File: config.mk
export PLATFORM = ihp-sg13g2
export DESIGN_NAME = mem_read_arbiter_flat
export DESIGN_NICKNAME = d
export VERILOG_FILES = /design/src/rtl/mem_read_arbiter_if.sv /design/src/rtl/mem_read_arbiter.sv /design/src/flat_wrapper.sv
export SDC_FILE = /design/constraint.sdc
export NUM_CORES = 1
export LEC_CHECK = 0
export ABC_AREA = 1
export BUFFER_PORTS_ARGS = -buffer_cell sg13g2_buf_1
export CORE_MARGIN = 20
export CORE_UTILIZATION = 47
export DETAILED_ROUTE_END_ITERATION = 12
export HOLD_SLACK_MARGIN = 0.08
export PLACE_DENSITY = 0.95
export SLEW_MARGIN = 30
export SYNTH_ARGS = -nofsm -noshare
export SYNTH_HDL_FRONTEND = slang
export SYNTH_SLANG_ARGS = --single-unit
export TNS_END_PERCENT = 100
File: constraint.sdc
create_clock -name clk -period 2.2 [get_ports clk]
set_clock_uncertainty 0.1 [all_clocks]
set_input_delay 0 -clock clk [delete_from_list [all_inputs] [get_ports clk]]
set_output_delay 0 -clock clk [all_outputs]
set_load 0.01 [all_outputs]
File: src/rtl/mem_read_arbiter_if.sv
// ---------------------------------------------------------------------------
// mem_read_arbiter_if
//
// Purpose: bundles every handshake/bus signal around the read arbiter:
//   - two requester read-address channels (index 0 = I-cache, 1 = D-cache)
//   - two requester read-data channels sharing one data bus
//   - the single memory-side read-address and read-data channels
//
// Signals:
//   m_arvalid[1:0], m_araddr[p], m_arlen[p], m_arid[p]  requester -> arbiter
//   m_arready[1:0]                                      arbiter   -> requester
//   m_rvalid[1:0], m_rdata                              arbiter   -> requester
//   m_rready[1:0]                                       requester -> arbiter
//   mem_arvalid, mem_araddr, mem_arlen, mem_arid        arbiter   -> memory
//   mem_arready                                         memory    -> arbiter
//   mem_rvalid, mem_rdata                               memory    -> arbiter
//   mem_rready                                          arbiter   -> memory
//
// Modports:
//   master : the arbiter's view (drives grants, memory requests, returned data)
//   slave  : the surrounding system's view (requesters plus memory model)
// ---------------------------------------------------------------------------
interface mem_read_arbiter_if #(
  parameter int ADDR_WIDTH = 26,
  parameter int DATA_WIDTH = 32,
  parameter int LEN_WIDTH  = 5
);
  // Requester read-address channels
  logic [1:0]                 m_arvalid;
  logic [1:0]                 m_arready;
  logic [1:0][ADDR_WIDTH-1:0] m_araddr;
  logic [1:0][LEN_WIDTH-1:0]  m_arlen;
  logic [1:0][3:0]            m_arid;

  // Requester read-data channels (shared data bus)
  logic [1:0]                 m_rvalid;
  logic [1:0]                 m_rready;
  logic [DATA_WIDTH-1:0]      m_rdata;

  // Memory read-address channel
  logic                       mem_arvalid;
  logic                       mem_arready;
  logic [ADDR_WIDTH-1:0]      mem_araddr;
  logic [LEN_WIDTH-1:0]       mem_arlen;
  logic [3:0]                 mem_arid;

  // Memory read-data channel
  logic                       mem_rvalid;
  logic                       mem_rready;
  logic [DATA_WIDTH-1:0]      mem_rdata;

  modport master (
    input  m_arvalid, m_araddr, m_arlen, m_arid, m_rready,
    input  mem_arready, mem_rvalid, mem_rdata,
    output m_arready, m_rvalid, m_rdata,
    output mem_arvalid, mem_araddr, mem_arlen, mem_arid, mem_rready
  );

  modport slave (
    output m_arvalid, m_araddr, m_arlen, m_arid, m_rready,
    output mem_arready, mem_rvalid, mem_rdata,
    input  m_arready, m_rvalid, m_rdata,
    input  mem_arvalid, mem_araddr, mem_arlen, mem_arid, mem_rready
  );
endinterface : mem_read_arbiter_if

File: src/rtl/mem_read_arbiter.sv
// ---------------------------------------------------------------------------
// mem_read_arbiter
//
// Purpose: shares one memory read port between the I-cache (port 0) and the
// D-cache (port 1). One burst is outstanding at a time: IDLE picks a winner
// and latches its request, ADDR presents it to memory, DATA routes the
// returning beats to the winner until the last beat, then back to IDLE.
// While IDLE the memory read-data channel is held ready so stray beats (for
// example from a burst abandoned by reset) are drained and discarded.
//
// Ports:
//   clk   : clock
//   rst   : asynchronous, active-high reset
//   bus   : mem_read_arbiter_if.master (requester and memory channels)
//   busy  : 1 whenever a burst is in progress (state != IDLE)
//   grant : index of the requester owning the current/last burst
//
// Configuration:
//   MEM_ARB_ROUND_ROBIN_EN  defined   -> simultaneous requests alternate,
//                                        favouring the port not served by the
//                                        last completed burst
//                           undefined -> fixed priority, port 1 wins
// ---------------------------------------------------------------------------
module mem_read_arbiter #(
  parameter int ADDR_WIDTH = 26,
  parameter int DATA_WIDTH = 32,
  parameter int LEN_WIDTH  = 5
) (
  input  logic                clk,
  input  logic                rst,
  mem_read_arbiter_if.master  bus,
  output logic                busy,
  output logic                grant
);

  typedef enum logic [1:0] {
    IDLE = 2'd0,
    ADDR = 2'd1,
    DATA = 2'd2
  } state_e;

  state_e                 state_q, state_d;
  logic                   grant_q, grant_d;
  logic [ADDR_WIDTH-1:0]  addr_q,  addr_d;
  logic [LEN_WIDTH-1:0]   len_q,   len_d;
  logic [3:0]             id_q,    id_d;
  logic [LEN_WIDTH-1:0]   beat_q,  beat_d;

  logic                   winner;
  logic [LEN_WIDTH-1:0]   last_beat;
  logic                   beat_fire;
  logic                   last_fire;

  // A latched length of 0 is a single-beat burst, so its last beat index is 0
  // just like a length of 1.
  assign last_beat = (len_q == '0) ? '0 : len_q - LEN_WIDTH'(1);
  assign beat_fire = (state_q == DATA) && bus.mem_rvalid && bus.m_rready[grant_q];
  assign last_fire = beat_fire && (beat_q == last_beat);

`ifdef MEM_ARB_ROUND_ROBIN_EN
  // rr_q holds the port favoured on the next simultaneous request; it moves
  // only when a burst completes, never at grant time.
  logic rr_q, rr_d;

  always_comb begin
    rr_d = rr_q;
    if (last_fire) rr_d = ~grant_q;
  end

  always_ff @(posedge clk or posedge rst) begin
    if (rst) rr_q <= 1'b0;
    else     rr_q <= rr_d;
  end

  always_comb begin
    if (&bus.m_arvalid) winner = rr_q;
    else                winner = bus.m_arvalid[1];
  end
`else
  // Fixed priority: the D-cache wins any tie; a lone request always wins.
  assign winner = bus.m_arvalid[1];
`endif

  always_comb begin
    // NOTE: every signal written here is given a default first, so no branch
    // can leave a value unassigned and infer a latch.
    state_d = state_q;
    grant_d = grant_q;
    addr_d  = addr_q;
    len_d   = len_q;
    id_d    = id_q;
    beat_d  = beat_q;

    bus.m_arready   = 2'b00;
    bus.m_rvalid    = 2'b00;
    bus.m_rdata     = bus.mem_rdata;
    bus.mem_arvalid = 1'b0;
    bus.mem_araddr  = addr_q;
    bus.mem_arlen   = len_q;
    bus.mem_arid    = id_q;
    bus.mem_rready  = 1'b1;

    unique case (state_q)
      IDLE: begin
        if (|bus.m_arvalid) begin
          grant_d = winner;
          addr_d  = bus.m_araddr[winner];
          len_d   = bus.m_arlen[winner];
          id_d    = bus.m_arid[winner];
          state_d = ADDR;
        end
      end

      ADDR: begin
        // The request is already latched, so m_arvalid is not consulted here.
        bus.mem_arvalid        = 1'b1;
        bus.m_arready[grant_q] = bus.mem_arready;
        if (bus.mem_arready) begin
          beat_d  = '0;
          state_d = DATA;
        end
      end

      DATA: begin
        bus.m_rvalid[grant_q] = bus.mem_rvalid;
        bus.mem_rready        = bus.m_rready[grant_q];
        if (beat_fire) begin
          beat_d = beat_q + LEN_WIDTH'(1);
          if (last_fire) state_d = IDLE;
        end
      end

      default: state_d = IDLE;
    endcase
  end

  // NOTE: state registers use non-blocking assignments so every flop samples
  // its _d value from before the edge, independent of process ordering.
  always_ff @(posedge clk or posedge rst) begin
    if (rst) begin
      state_q <= IDLE;
      grant_q <= 1'b0;
      addr_q  <= '0;
      len_q   <= '0;
      id_q    <= '0;
      beat_q  <= '0;
    end else begin
      state_q <= state_d;
      grant_q <= grant_d;
      addr_q  <= addr_d;
      len_q   <= len_d;
      id_q    <= id_d;
      beat_q  <= beat_d;
    end
  end

  assign busy  = (state_q != IDLE);
  assign grant = grant_q;

endmodule : mem_read_arbiter

File: src/flat_wrapper.sv
// flat-port wrapper written by rule: the top's interface ports become plain ports
module mem_read_arbiter_flat 
#(
  parameter int ADDR_WIDTH = 26,
  parameter int DATA_WIDTH = 32,
  parameter int LEN_WIDTH  = 5
)
  (clk, rst, busy, grant, bus_m_arvalid, bus_m_araddr, bus_m_arlen, bus_m_arid, bus_m_rready, bus_mem_arready, bus_mem_rvalid, bus_mem_rdata, bus_m_arready, bus_m_rvalid, bus_m_rdata, bus_mem_arvalid, bus_mem_araddr, bus_mem_arlen, bus_mem_arid, bus_mem_rready);
  mem_read_arbiter_if #(.ADDR_WIDTH(ADDR_WIDTH), .DATA_WIDTH(DATA_WIDTH), .LEN_WIDTH(LEN_WIDTH)) bus_i ();
  input  logic clk;
  input  logic rst;
  output logic busy;
  output logic grant;
  input wire logic [$bits(bus_i.m_arvalid)-1:0] bus_m_arvalid;
  input wire logic [$bits(bus_i.m_araddr)-1:0] bus_m_araddr;
  input wire logic [$bits(bus_i.m_arlen)-1:0] bus_m_arlen;
  input wire logic [$bits(bus_i.m_arid)-1:0] bus_m_arid;
  input wire logic [$bits(bus_i.m_rready)-1:0] bus_m_rready;
  input wire logic [$bits(bus_i.mem_arready)-1:0] bus_mem_arready;
  input wire logic [$bits(bus_i.mem_rvalid)-1:0] bus_mem_rvalid;
  input wire logic [$bits(bus_i.mem_rdata)-1:0] bus_mem_rdata;
  output wire logic [$bits(bus_i.m_arready)-1:0] bus_m_arready;
  output wire logic [$bits(bus_i.m_rvalid)-1:0] bus_m_rvalid;
  output wire logic [$bits(bus_i.m_rdata)-1:0] bus_m_rdata;
  output wire logic [$bits(bus_i.mem_arvalid)-1:0] bus_mem_arvalid;
  output wire logic [$bits(bus_i.mem_araddr)-1:0] bus_mem_araddr;
  output wire logic [$bits(bus_i.mem_arlen)-1:0] bus_mem_arlen;
  output wire logic [$bits(bus_i.mem_arid)-1:0] bus_mem_arid;
  output wire logic [$bits(bus_i.mem_rready)-1:0] bus_mem_rready;
  assign bus_i.m_arvalid = bus_m_arvalid;
  assign bus_i.m_araddr = bus_m_araddr;
  assign bus_i.m_arlen = bus_m_arlen;
  assign bus_i.m_arid = bus_m_arid;
  assign bus_i.m_rready = bus_m_rready;
  assign bus_i.mem_arready = bus_mem_arready;
  assign bus_i.mem_rvalid = bus_mem_rvalid;
  assign bus_i.mem_rdata = bus_mem_rdata;
  assign bus_m_arready = bus_i.m_arready;
  assign bus_m_rvalid = bus_i.m_rvalid;
  assign bus_m_rdata = bus_i.m_rdata;
  assign bus_mem_arvalid = bus_i.mem_arvalid;
  assign bus_mem_araddr = bus_i.mem_araddr;
  assign bus_mem_arlen = bus_i.mem_arlen;
  assign bus_mem_arid = bus_i.mem_arid;
  assign bus_mem_rready = bus_i.mem_rready;
  mem_read_arbiter #(.ADDR_WIDTH(ADDR_WIDTH), .DATA_WIDTH(DATA_WIDTH), .LEN_WIDTH(LEN_WIDTH)) u_core (.clk(clk), .rst(rst), .bus(bus_i), .busy(busy), .grant(grant));
endmodule
==> results.md, run 1 <==
- Register area share after synthesis: 48.6%
- Root buffer cell: buf_4
- Total Nets Final: 640
- FMAX: around 540 MHz
- Hold/Removal Path Class: input pin to flop
- Port bufs: 120
- Largest net degree at the start of global routing: 9
- Routed WL: 15000 um
- Worst endpoint data arrival time: 1.87 ns
- Worst Path Required: 2.21 ns
- Crit Reg-Reg Startpoint: u_core.state_q[0]
- Synthesized Nets: 421
- GRT Util Overall: 10.9%
- Routed vias/inst: 5.66
- Die X: 136 um
- Hold Path Sink: u_core.beat_q[4]
- Fillers: 328
- Core region area: 0.00867 mm^2
- First-pass GRT wire length: 21500 um
- Layout cell share with drive strength beyond 1: around 4.3%
- Row count: 24
- Final Wtd Congestion: 0.580
- WS Path Type: input pin to flop
- Synthesized cell area: 0.00433 mm^2
- Placed instance area: 0.00506 mm^2
- Commonest non-fill, non-tap cell in the layout: buf_1
- N_diodes: 0
- Clock transition at path regs: 0.04 ns
- Syn. warnings: 1
- Clk sink count: 43
- Least-Margin Pin Slew: 0.251 ns
- Synth Instances: between 300 and 400
- Pwr dens: ~460 mW/mm^2
- Register bit total from synthesis: 43
- Worst Hold Path Cells: 6
- Chip height: around 140 um
- DRC errors left: 0
- Design Area, Final: 0.00698 mm^2
- Initial Util: between 50% and 60%
- Post-cts repair resize count: 0
- Post-route ant nets: 0
- Syn avg cell area: roughly 14 um^2
- DR WL/cell: 28.1 um
- H-tree levels: 3
- Max IR drop VDD: 0.00544 V
- Via count: 3015
- N_taps: 0
- Clk buf depth: 2
- CP startpoint kind: input pin
- Reg2Reg Depth: 6
- TritonCTS clock tree: done
- CP Max Fanout: 8
- Final-report hold violation count: 0
- Setup TNS: 0 ns
- Clock Latency Late Sink: 0.23 ns
- Sw Pwr: just under 1000 uW
- Clock power share: about a tenth
- Pint: 2240 uW
- DIE AREA: ~0.019 mm^2
- Yosys cell types: 19
- Max-fanout violation count: 0
- Rel. slew slack: 90.0%
- Combinational share of power: between 30% and 40%
- Status: finished, final reports clean
- Total CTS buffers: 9
- Pleak: 0.175 uW
- Slew Viols, Final: 0
- Max cap viols: 0
- Most frequent cells in the layout: 147 x buf_1, 108 x dlygate4sd3_1, 77 x o21ai_1, 53 x nand2_1, 43 x dfrbpq_1
- IO Pins: 185
- RSZ-0062 raised after global routing: false
- Sequential power share: 53.5%
- Crit end category: flop
- Total grt overflow: 0
- Final setup vio count: 0
- Cts hold-fix bufs: approximately 100
- P&R area growth vs syn: 61.1%
- Post-layout minimum cycle time: 1.86 ns
- Reg2reg end: u_core.bus.mem_arid[3]
- Switching part of the total power: between 30% and 40%
- Antenna violations before repair: 0
- Postcts setup bufs: 0
- DP HPWL: 8640 um
- Tcrit/Tclk final: a little over four fifths
- Min-Delay Startpoint: bus_m_rready[1]
- Starting DRT DRC Count: approximately 290
- Drt first pass iters: 4
- Reg-to-reg setup timing slack: 0.74 ns
- Vias in the first global route: ~2800
sequential cells by signal, summed over array words and instances (netlist names):
signal                 flops
u_core.state_q             2
u_core.bus.mem_araddr     26
u_core.bus.mem_arid        4
u_core.beat_q              5
u_core.bus.mem_arlen       5
u_core.grant               1
how the worst max path moves through the flow:
stage	start	end	slack, ns	cells past startpoint
6_report	bus_m_arvalid[1]	u_core.bus.mem_arid[3]	0.34	10
2_1_floorplan	u_core.bus.mem_arlen[0]	u_core.state_q[1]	1.12	8
3_3_place_gp	bus_m_arvalid[1]	u_core.bus.mem_araddr[25]	1.01	8
4_1_cts	bus_m_arvalid[1]	u_core.bus.mem_arid[3]	0.74	9
5_1_grt	bus_m_arvalid[1]	u_core.bus.mem_araddr[24]	0.26	10
3_5_place_dp	u_core.state_q[0]	u_core.bus.mem_araddr[22]	0.94	7
critical path, stage by stage:
cell           delay [ns]
dlygate4sd3_1        0.36
buf_1                0.08
inv_1                0.15
buf_1                0.18
buf_1                0.16
nand2b_1             0.08
o21ai_1              0.04
dlygate4sd3_1        0.39
o21ai_1              0.05
dlygate4sd3_1        0.38
stage by stage:
| stage | worst slack (ns) | instances | hold slack [ns] | power [uW] | util (%) |
|---|---|---|---|---|---|
| floorplan | 1.12 | 311 | -0.0331 | 2320 | - |
| global placement | 1.01 | 411 | -0.100 | 2660 | 58.4 |
| detailed placement | 0.938 | 411 | -0.100 | 2710 | 58.4 |
| CTS | 0.744 | 527 | -0.0727 | 3190 | 79.4 |
| global route | 0.257 | 533 | 0.0865 | 3410 | 80.6 |
| finish | 0.342 | 533 | 0.0833 | 3230 | 80.6 |
cell usage after synthesis:
| master | count | area share [%] |
|---|---|---|
| o21ai_1 | 77 | 16 |
| nand2_1 | 53 | 8.9 |
| buf_1 | 47 | 7.9 |
| dfrbpq_1 | 43 | 49 |
| nand2b_1 | 36 | 7.5 |
| inv_1 | 15 | 1.9 |
| nor2_1 | 11 | 1.8 |
| xnor2_1 | 5 | 1.7 |
| nand2_2 | 4 | 1.0 |
| nor2_2 | 4 | 1.0 |
| inv_2 | 3 | 0.50 |
| nand3_1 | 3 | 0.63 |
| nor3_1 | 3 | 0.63 |
| nand4_1 | 2 | 0.50 |
| a21oi_1 | 1 | 0.21 |
| inv_4 | 1 | 0.25 |
| nor2b_1 | 1 | 0.21 |
| nor2b_2 | 1 | 0.29 |
| nor3_2 | 1 | 0.38 |
cells by family after synthesis:
family / share of synthesized area [%]
XOR/XNOR: 1.67
AO/OA/AOI/OAI: 16.3
AND/OR/NAND/NOR: 22.9
flip-flops: 48.6
buffers and inverters: 10.5
area by class of cell:
cell class | count | area (um^2) | area share, %
Sequential cell | 43 | 2110 | 30.2
Clock inverter | 5 | 27.2 | 0.390
Inverter | 19 | 114 | 1.64
Timing Repair Buffer | 255 | 2830 | 40.5
Multi-Input combinational cell | 202 | 1770 | 25.4
Clock buffer | 9 | 131 | 1.87
per-layer routing:
metal	part of all wire, %	track usage [%]	vias up	wire length, um
Metal1	-	-	1445	-
Metal3	37	14.0	183	5570
Metal5	0	0	-	0
Metal4	7.0	0.310	0	1040
Metal2	56	31.4	1387	8350
power by group through the flow:
| stage | combinational [uW] | sequential [uW] | clock, uW |
|---|---|---|---|
| after floorplan | 547 | 1770 | 0 |
| after global placement | 939 | 1720 | 0 |
| after detailed placement | 978 | 1730 | 0 |
| after CTS | 1130 | 1720 | 344 |
| after global routing | 1280 | 1760 | 374 |
| final | 1170 | 1730 | 333 |
Note: power is estimated with default switching activity, not from simulation.
==> run 2, diff against run 1 <==
- CORE_UTILIZATION: 47 -> 39
- PLACE_DENSITY: 0.95 -> 0.86
- clock period: 2.2 -> 1.5 ns (I/O delays scaled with it)
==> run 2 against run 1 <==
  * Critical path depth shrank 4
  * Sequential power grew 46%
  * Count of clock-buffer cells in the layout is the same
  * Critical path type unchanged
  * Setup slack lost 0.23 ns
  * Register-to-register slack lost 0.62 ns
  * Combinational power grew 50%
  * Cell area grew 0.91%
  * Cell count grew 1.3%
  * Sequential share of layout area shrank 0.27 points
==> results.md, run 2 (synthesis gave the netlist of run 1 again) <==
- Status: finished, final reports clean
- Tcrit/Tclk final: 92.8%
- Worst Path Required: 1.51 ns
- Clock transition at path regs: 0.04 ns
- WS Path Type: input pin to flop
- Clock Latency Late Sink: 0.23 ns
- CP startpoint kind: input pin
- Final setup vio count: 0
- Least-Margin Pin Slew: 0.236 ns
- WL Metal4: 937 um
- N_taps: 0
- Via count: roughly 2900
- Max cap viols: 0
- Fillers: 514
- Final WS setup: 0.109 ns
- Clk buf depth: 2
- Most frequent cells in the layout: 147 x buf_1, 108 x dlygate4sd3_1, 77 x o21ai_1, 53 x nand2_1, 43 x dfrbpq_1
- Pleak: about 0.29 uW
- Clk sink count: 43
- Max-fanout violation count: 0
- GRT Util Overall: 8.96%
- Design Area, Final: 0.00705 mm^2
- P&R area growth vs syn: 62.5%
- RSZ-0062 raised after global routing: false
- Slew Viols, Final: 0
- Final Wtd Congestion: 0.586
- CP most frequent cell: dlygate4sd3_1
- Antenna violations before repair: 0
- Worst slack at placement: 0.313 ns
- Slowest stage delay, CP: approximately 0.40 ns
- Root buffer cell: buf_4
- Routed vias/inst: about 5.3
- Die X: ~150 um
- DP HPWL: 8600 um
- DIE AREA: 0.0211 mm^2
- Hold/Removal Path Class: input pin to flop
- Starting DRT DRC Count: 189
- Routed WL: 14500 um
- Switching part of the total power: a little under a third
- Total Nets Final: approximately 650
- Post-layout minimum cycle time: between 1 and 1.5 ns
- Post-route ant nets: 0
- Final-report hold violation count: 0
- Commonest non-fill, non-tap cell in the layout: buf_1
- Final non-filler cell total: 540
- DR WL/cell: 26.8 um
- TritonCTS clock tree: done
- Core region area: ~0.011 mm^2
- Total grt overflow: 0
- Clock power share: 10.2%
- IO Pins: 185
- First-pass GRT wire length: around 21000 um
- Largest net degree at the start of global routing: 9
- Row count: 27
- Worst endpoint data arrival time: between 1 and 1.5 ns
- N_diodes: 0
- Multi-input gate area: between 0.0015 and 0.002 mm^2
- Crit end category: flop
- Rel. slew slack: 90.6%
- Cells after DPL: 417
- Combinational share of power: 36.8%
- Pint: 3320 uW
- Layout cell share with drive strength beyond 1: 5.56%
- Max IR drop VDD: ~0.011 V
- Drt first pass iters: 4
- H-tree levels: 3
- Wl on Metal2: 8340 um
- Total CTS buffers: 9
- CP cell instances: dlygate4sd3_1 -> buf_1 -> o21ai_1 -> dlygate4sd3_1 -> o21ai_1 -> dlygate4sd3_1
- Max reg flops: 26
- FF+latch area: 0.00211 mm^2
- Pwr dens: 674 mW/mm^2
- Placed instance area: 0.00511 mm^2
- FMAX: 719 MHz
- DRC errors left: 0
- Sequential power share: 53.0%
- Slowest cell on the critical path: dlygate4sd3_1
- Initial Util: between 40% and 50%
- Vias in the first global route: 2761
- Chip height: 145 um
- Metal3 WL: ~5200 um
- CP Max Fanout: 1
- Port bufs: between 100 and 150
- Sw Pwr: 1430 uW
- Setup TNS: 0 ns
-- run 2: what timing repair did --
action,in CTS,in global routing
hold buffers,101,7
gates resized for setup,0,1
setup buffers,0,1
endpoints found under the setup margin,0,1
endpoints found under the hold margin,77,7
-- run 2: worst paths after layout --
path | startpoint | end | slack (ns) | depth (start not counted)
min in group asynchronous | rst | u_core.bus.mem_araddr[8] | 0.36 | 3
max in group asynchronous | rst | u_core.bus.mem_arlen[0] | 0.53 | 5
worst min register to register | u_core.bus.mem_araddr[10] | u_core.bus.mem_araddr[10] | 0.19 | 2
worst min-delay path | bus_m_rready[1] | u_core.beat_q[0] | 0.06 | 5
worst max register to register | u_core.state_q[0] | u_core.bus.mem_arid[3] | 0.12 | 7
worst max-delay path | bus_m_arid[7] | u_core.bus.mem_arid[3] | 0.11 | 6
-- run 2: area by class of cell --
class / instances / area share [%]
repair buffers: 262 / 41.1
flip-flops and latches: 43 / 29.9
multi-input cells: 202 / 25.2
clock buffers: 9 / 1.85
inverters: 19 / 1.62
clock inverters: 5 / 0.386
-- run 2: routing by layer --
layer   part of all wire [%]  vias up  global-route usage [%]
Metal3                    36      114                    11.4
Metal5                     0        -                       0
Metal2                    58     1290                    25.7
Metal4                   6.5        0                   0.695
Metal1                     -     1466                       -
-- run 2: worst max-delay path: cells and delay by family --
| kind | cells | cell delay (ns) |
|---|---|---|
| buf+inv | 4 | 1.24 |
| compound gates | 2 | 0.16 |
-- run 2: power by group through the flow --
stage | sequential (uW) | combinational (uW) | clock [uW]
after floorplan | 2590 | 802 | 0
after global placement | 2510 | 1410 | 0
final | 2520 | 1750 | 487
after CTS | 2510 | 1700 | 497
after detailed placement | 2530 | 1460 | 0
after global routing | 2560 | 1930 | 533
-- run 2: per-stage QoR --
stage                     utilization (%)  total power (uW)  hold WS [ns]
after floorplan                         -              3400       -0.0331
after global placement               47.7              3920        -0.100
after detailed placement             47.7              3990        -0.100
after CTS                            64.5              4710       -0.0729
after global routing                 65.7              5020        0.0812
final                                65.7              4750        0.0634
==> run 3, diff against run 2 <==
- ABC_AREA: 1 -> default
==> run 3 against run 2 <==
  * First-iteration DRC count shrank 7.9%
  * Count of clock-buffer cells in the layout is the same
  * Non-clock buffer count grew 1
  * Die area shrank 0.30%
  * Critical path depth grew 1
  * Utilization shrank 0.11 points
  * Cell count shrank 2.4%
  * Critical endpoint is now u_core.bus.mem_araddr[14]
==> results.md, run 3 <==
- Status: finished, final reports clean
- P&R area growth vs syn: 62.2%
- Die X: approximately 150 um
- GRT Util Overall: 8.95%
- Worst endpoint data arrival time: roughly 1.3 ns
- TritonCTS clock tree: done
- Via count: between 2000 and 3000
- CP Max Fanout: 8
- Commonest non-fill, non-tap cell in the layout: buf_1
- Tcrit/Tclk final: 86.4%
- Crit end category: flop
- First-pass GRT wire length: 20400 um
- Total CTS buffers: 9
- Worst Path Required: 1.49 ns
- Drt first pass iters: 4
- FMAX: 772 MHz
- Final-report hold violation count: 0
- Syn. warnings: 1
- Synthesized Nets: a little over 400
- Slew Viols, Final: 0
- Leading area contributor after synthesis: dfrbpq_1
- Final non-filler cell total: approximately 530
- Post-route ant nets: 0
- Routed vias/inst: between 5 and 6
- Most frequent cells in the layout: 154 x buf_1, 108 x dlygate4sd3_1, 71 x a21oi_1, 46 x nor2_1, 43 x dfrbpq_1
- IO Pins: 185
- Final setup vio count: 0
- Most frequent cells after synthesis: 71 x a21oi_1, 46 x nor2_1, 43 x dfrbpq_1
- Final Wtd Congestion: ~0.6
- Port bufs: 120
- Layout cell share with drive strength beyond 1: 2.28%
- Antenna violations before repair: 0
- Starting DRT DRC Count: 174
- Register area share after synthesis: 48.8%
- Synthesized cell area: 0.00432 mm^2
- Core region area: ~0.011 mm^2
- Root buffer cell: buf_4
- Clk buf depth: 2
- Fillers: 514
- FF+latch area: 0.00211 mm^2
- Post-synth top area share: 48.8%
- Least-Margin Pin Slew: approximately 0.23 ns
- DIE AREA: 0.0211 mm^2
- DP HPWL: 8580 um
- Initial Util: 40.4%
- Post-cts repair resize count: 0
- Clk sink count: 43
- Yosys cell types: 25
- Rel. slew slack: 90.9%
- H-tree levels: 3
- RSZ-0062 raised after global routing: false
- Syn avg cell area: ~14 um^2
- WS Path Type: flop to flop
- Largest net degree at the start of global routing: 9
- Total Nets Final: 634
- Register bit total from synthesis: 43
- Top cells by area, synth: dfrbpq_1 49%, a21oi_1 15%, nor2b_1 7.8%
- Post-layout minimum cycle time: between 1 and 1.5 ns
- Max reg flops: 26
- Setup TNS: 0 ns
- Max IR drop VDD: 0.00636 V
- Chip height: 145 um
- CP startpoint kind: flop
- Top FF cell, synth: dfrbpq_1
- Max cap viols: 0
- Clock Latency Late Sink: around 0.23 ns
- Pwr dens: about 650 mW/mm^2
- DRC errors left: 0
- Total grt overflow: 0
- Pleak: between 0.2 and 0.3 uW
- Hold/Removal Path Class: input pin to flop
- N_taps: 0
- Synth Instances: 298
- Vias in the first global route: approximately 2800
- DR WL/cell: 27.2 um
- Multi-input gate area: between 0.0015 and 0.002 mm^2
- N_diodes: 0
- Row count: 27
- Clock transition at path regs: 0.05 ns
- Most common cell in the netlist: a21oi_1
- Routed WL: approximately 14000 um
- Cells after DPL: 405
- Max-fanout violation count: 0
run 3: cell count changes in the layout (fill, tap and decap cells not counted), moves of 6 or more:
cell	change
buf_1	+7
inv_1	-12
buf_2	-6
nand2_1	-46
nor2b_1	+36
a21oi_1	+70
o21ai_1	-70
nor2_1	+35
nand2b_1	-31
run 3: final timing paths:
path / startpoint / to / slack (ns) / cells past startpoint
worst max register to register: u_core.state_q[0] / u_core.bus.mem_araddr[14] / 0.20 / 7
min in group asynchronous: rst / u_core.bus.mem_araddr[14] / 0.31 / 3
worst min register to register: u_core.bus.mem_araddr[6] / u_core.bus.mem_araddr[6] / 0.21 / 2
worst min-delay path: bus_m_rready[0] / u_core.state_q[1] / 0.12 / 5
worst max-delay path: u_core.state_q[0] / u_core.bus.mem_araddr[14] / 0.20 / 7
max in group asynchronous: rst / u_core.bus.mem_araddr[2] / 0.48 / 5
run 3: timing repair:
action | CTS | global route
hold buffers | 102 | 6
setup buffers | 0 | 0
hold endpoints to repair | 76 | 3
run 3: report_power, final:
group	internal (uW)	switching (uW)
Clock	230	251
Combinational	733	852
Sequential	2250	232
run 3: worst max-delay path, stage by stage, from the launching register on:
cell      delay (ns)
dfrbpq_1        0.20
nor2_1          0.13
inv_1           0.09
nor2_1          0.10
buf_1           0.18
buf_1           0.20
nor2_1          0.08
a21oi_1         0.08
run 3: layout make-up:
class	instances	area share [%]
inverters	3	0.233
repair buffers	263	41.3
clock inverters	5	0.389
clock buffers	9	1.87
multi-input cells	204	26.1
flip-flops and latches	43	30.1
run 3: routing by layer:
| metal | up-vias | routed length, um | global-route usage [%] |
|---|---|---|---|
| Metal1 | 1451 | - | - |
| Metal2 | 1257 | 7820 | 24.1 |
| Metal3 | 111 | 5670 | 12.5 |
| Metal4 | 0 | 868 | 0.831 |
| Metal5 | - | 0 | 0 |
run 3: kinds of logic (layout without fill, tap and decap cells):
| logic type | Yosys count | after routing | synth area share, % |
|---|---|---|---|
| DFF | 43 | 43 | 48.8 |
| xor gates and xnor gates | 5 | 5 | 1.68 |
| and+or+nand+nor | 116 | 116 | 22.6 |
| buffers and inverters | 51 | 280 | 8.79 |
| AOI/OAI and AO/OA | 81 | 81 | 17.3 |
| muxes | 2 | 2 | 0.841 |
run 3: through the flow:
step	utilization [%]	area (um^2)	power, uW	setup slack [ns]	hold WS, ns
after floorplan	-	4320	3260	0.381	-0.0344
after global placement	47.6	5080	3750	0.305	-0.100
after detailed placement	47.6	5080	3810	0.288	-0.100
after CTS	64.6	6900	4520	0.239	-0.0852
after global routing	65.6	7000	4810	0.124	0.117
final	65.6	7000	4540	0.204	0.118
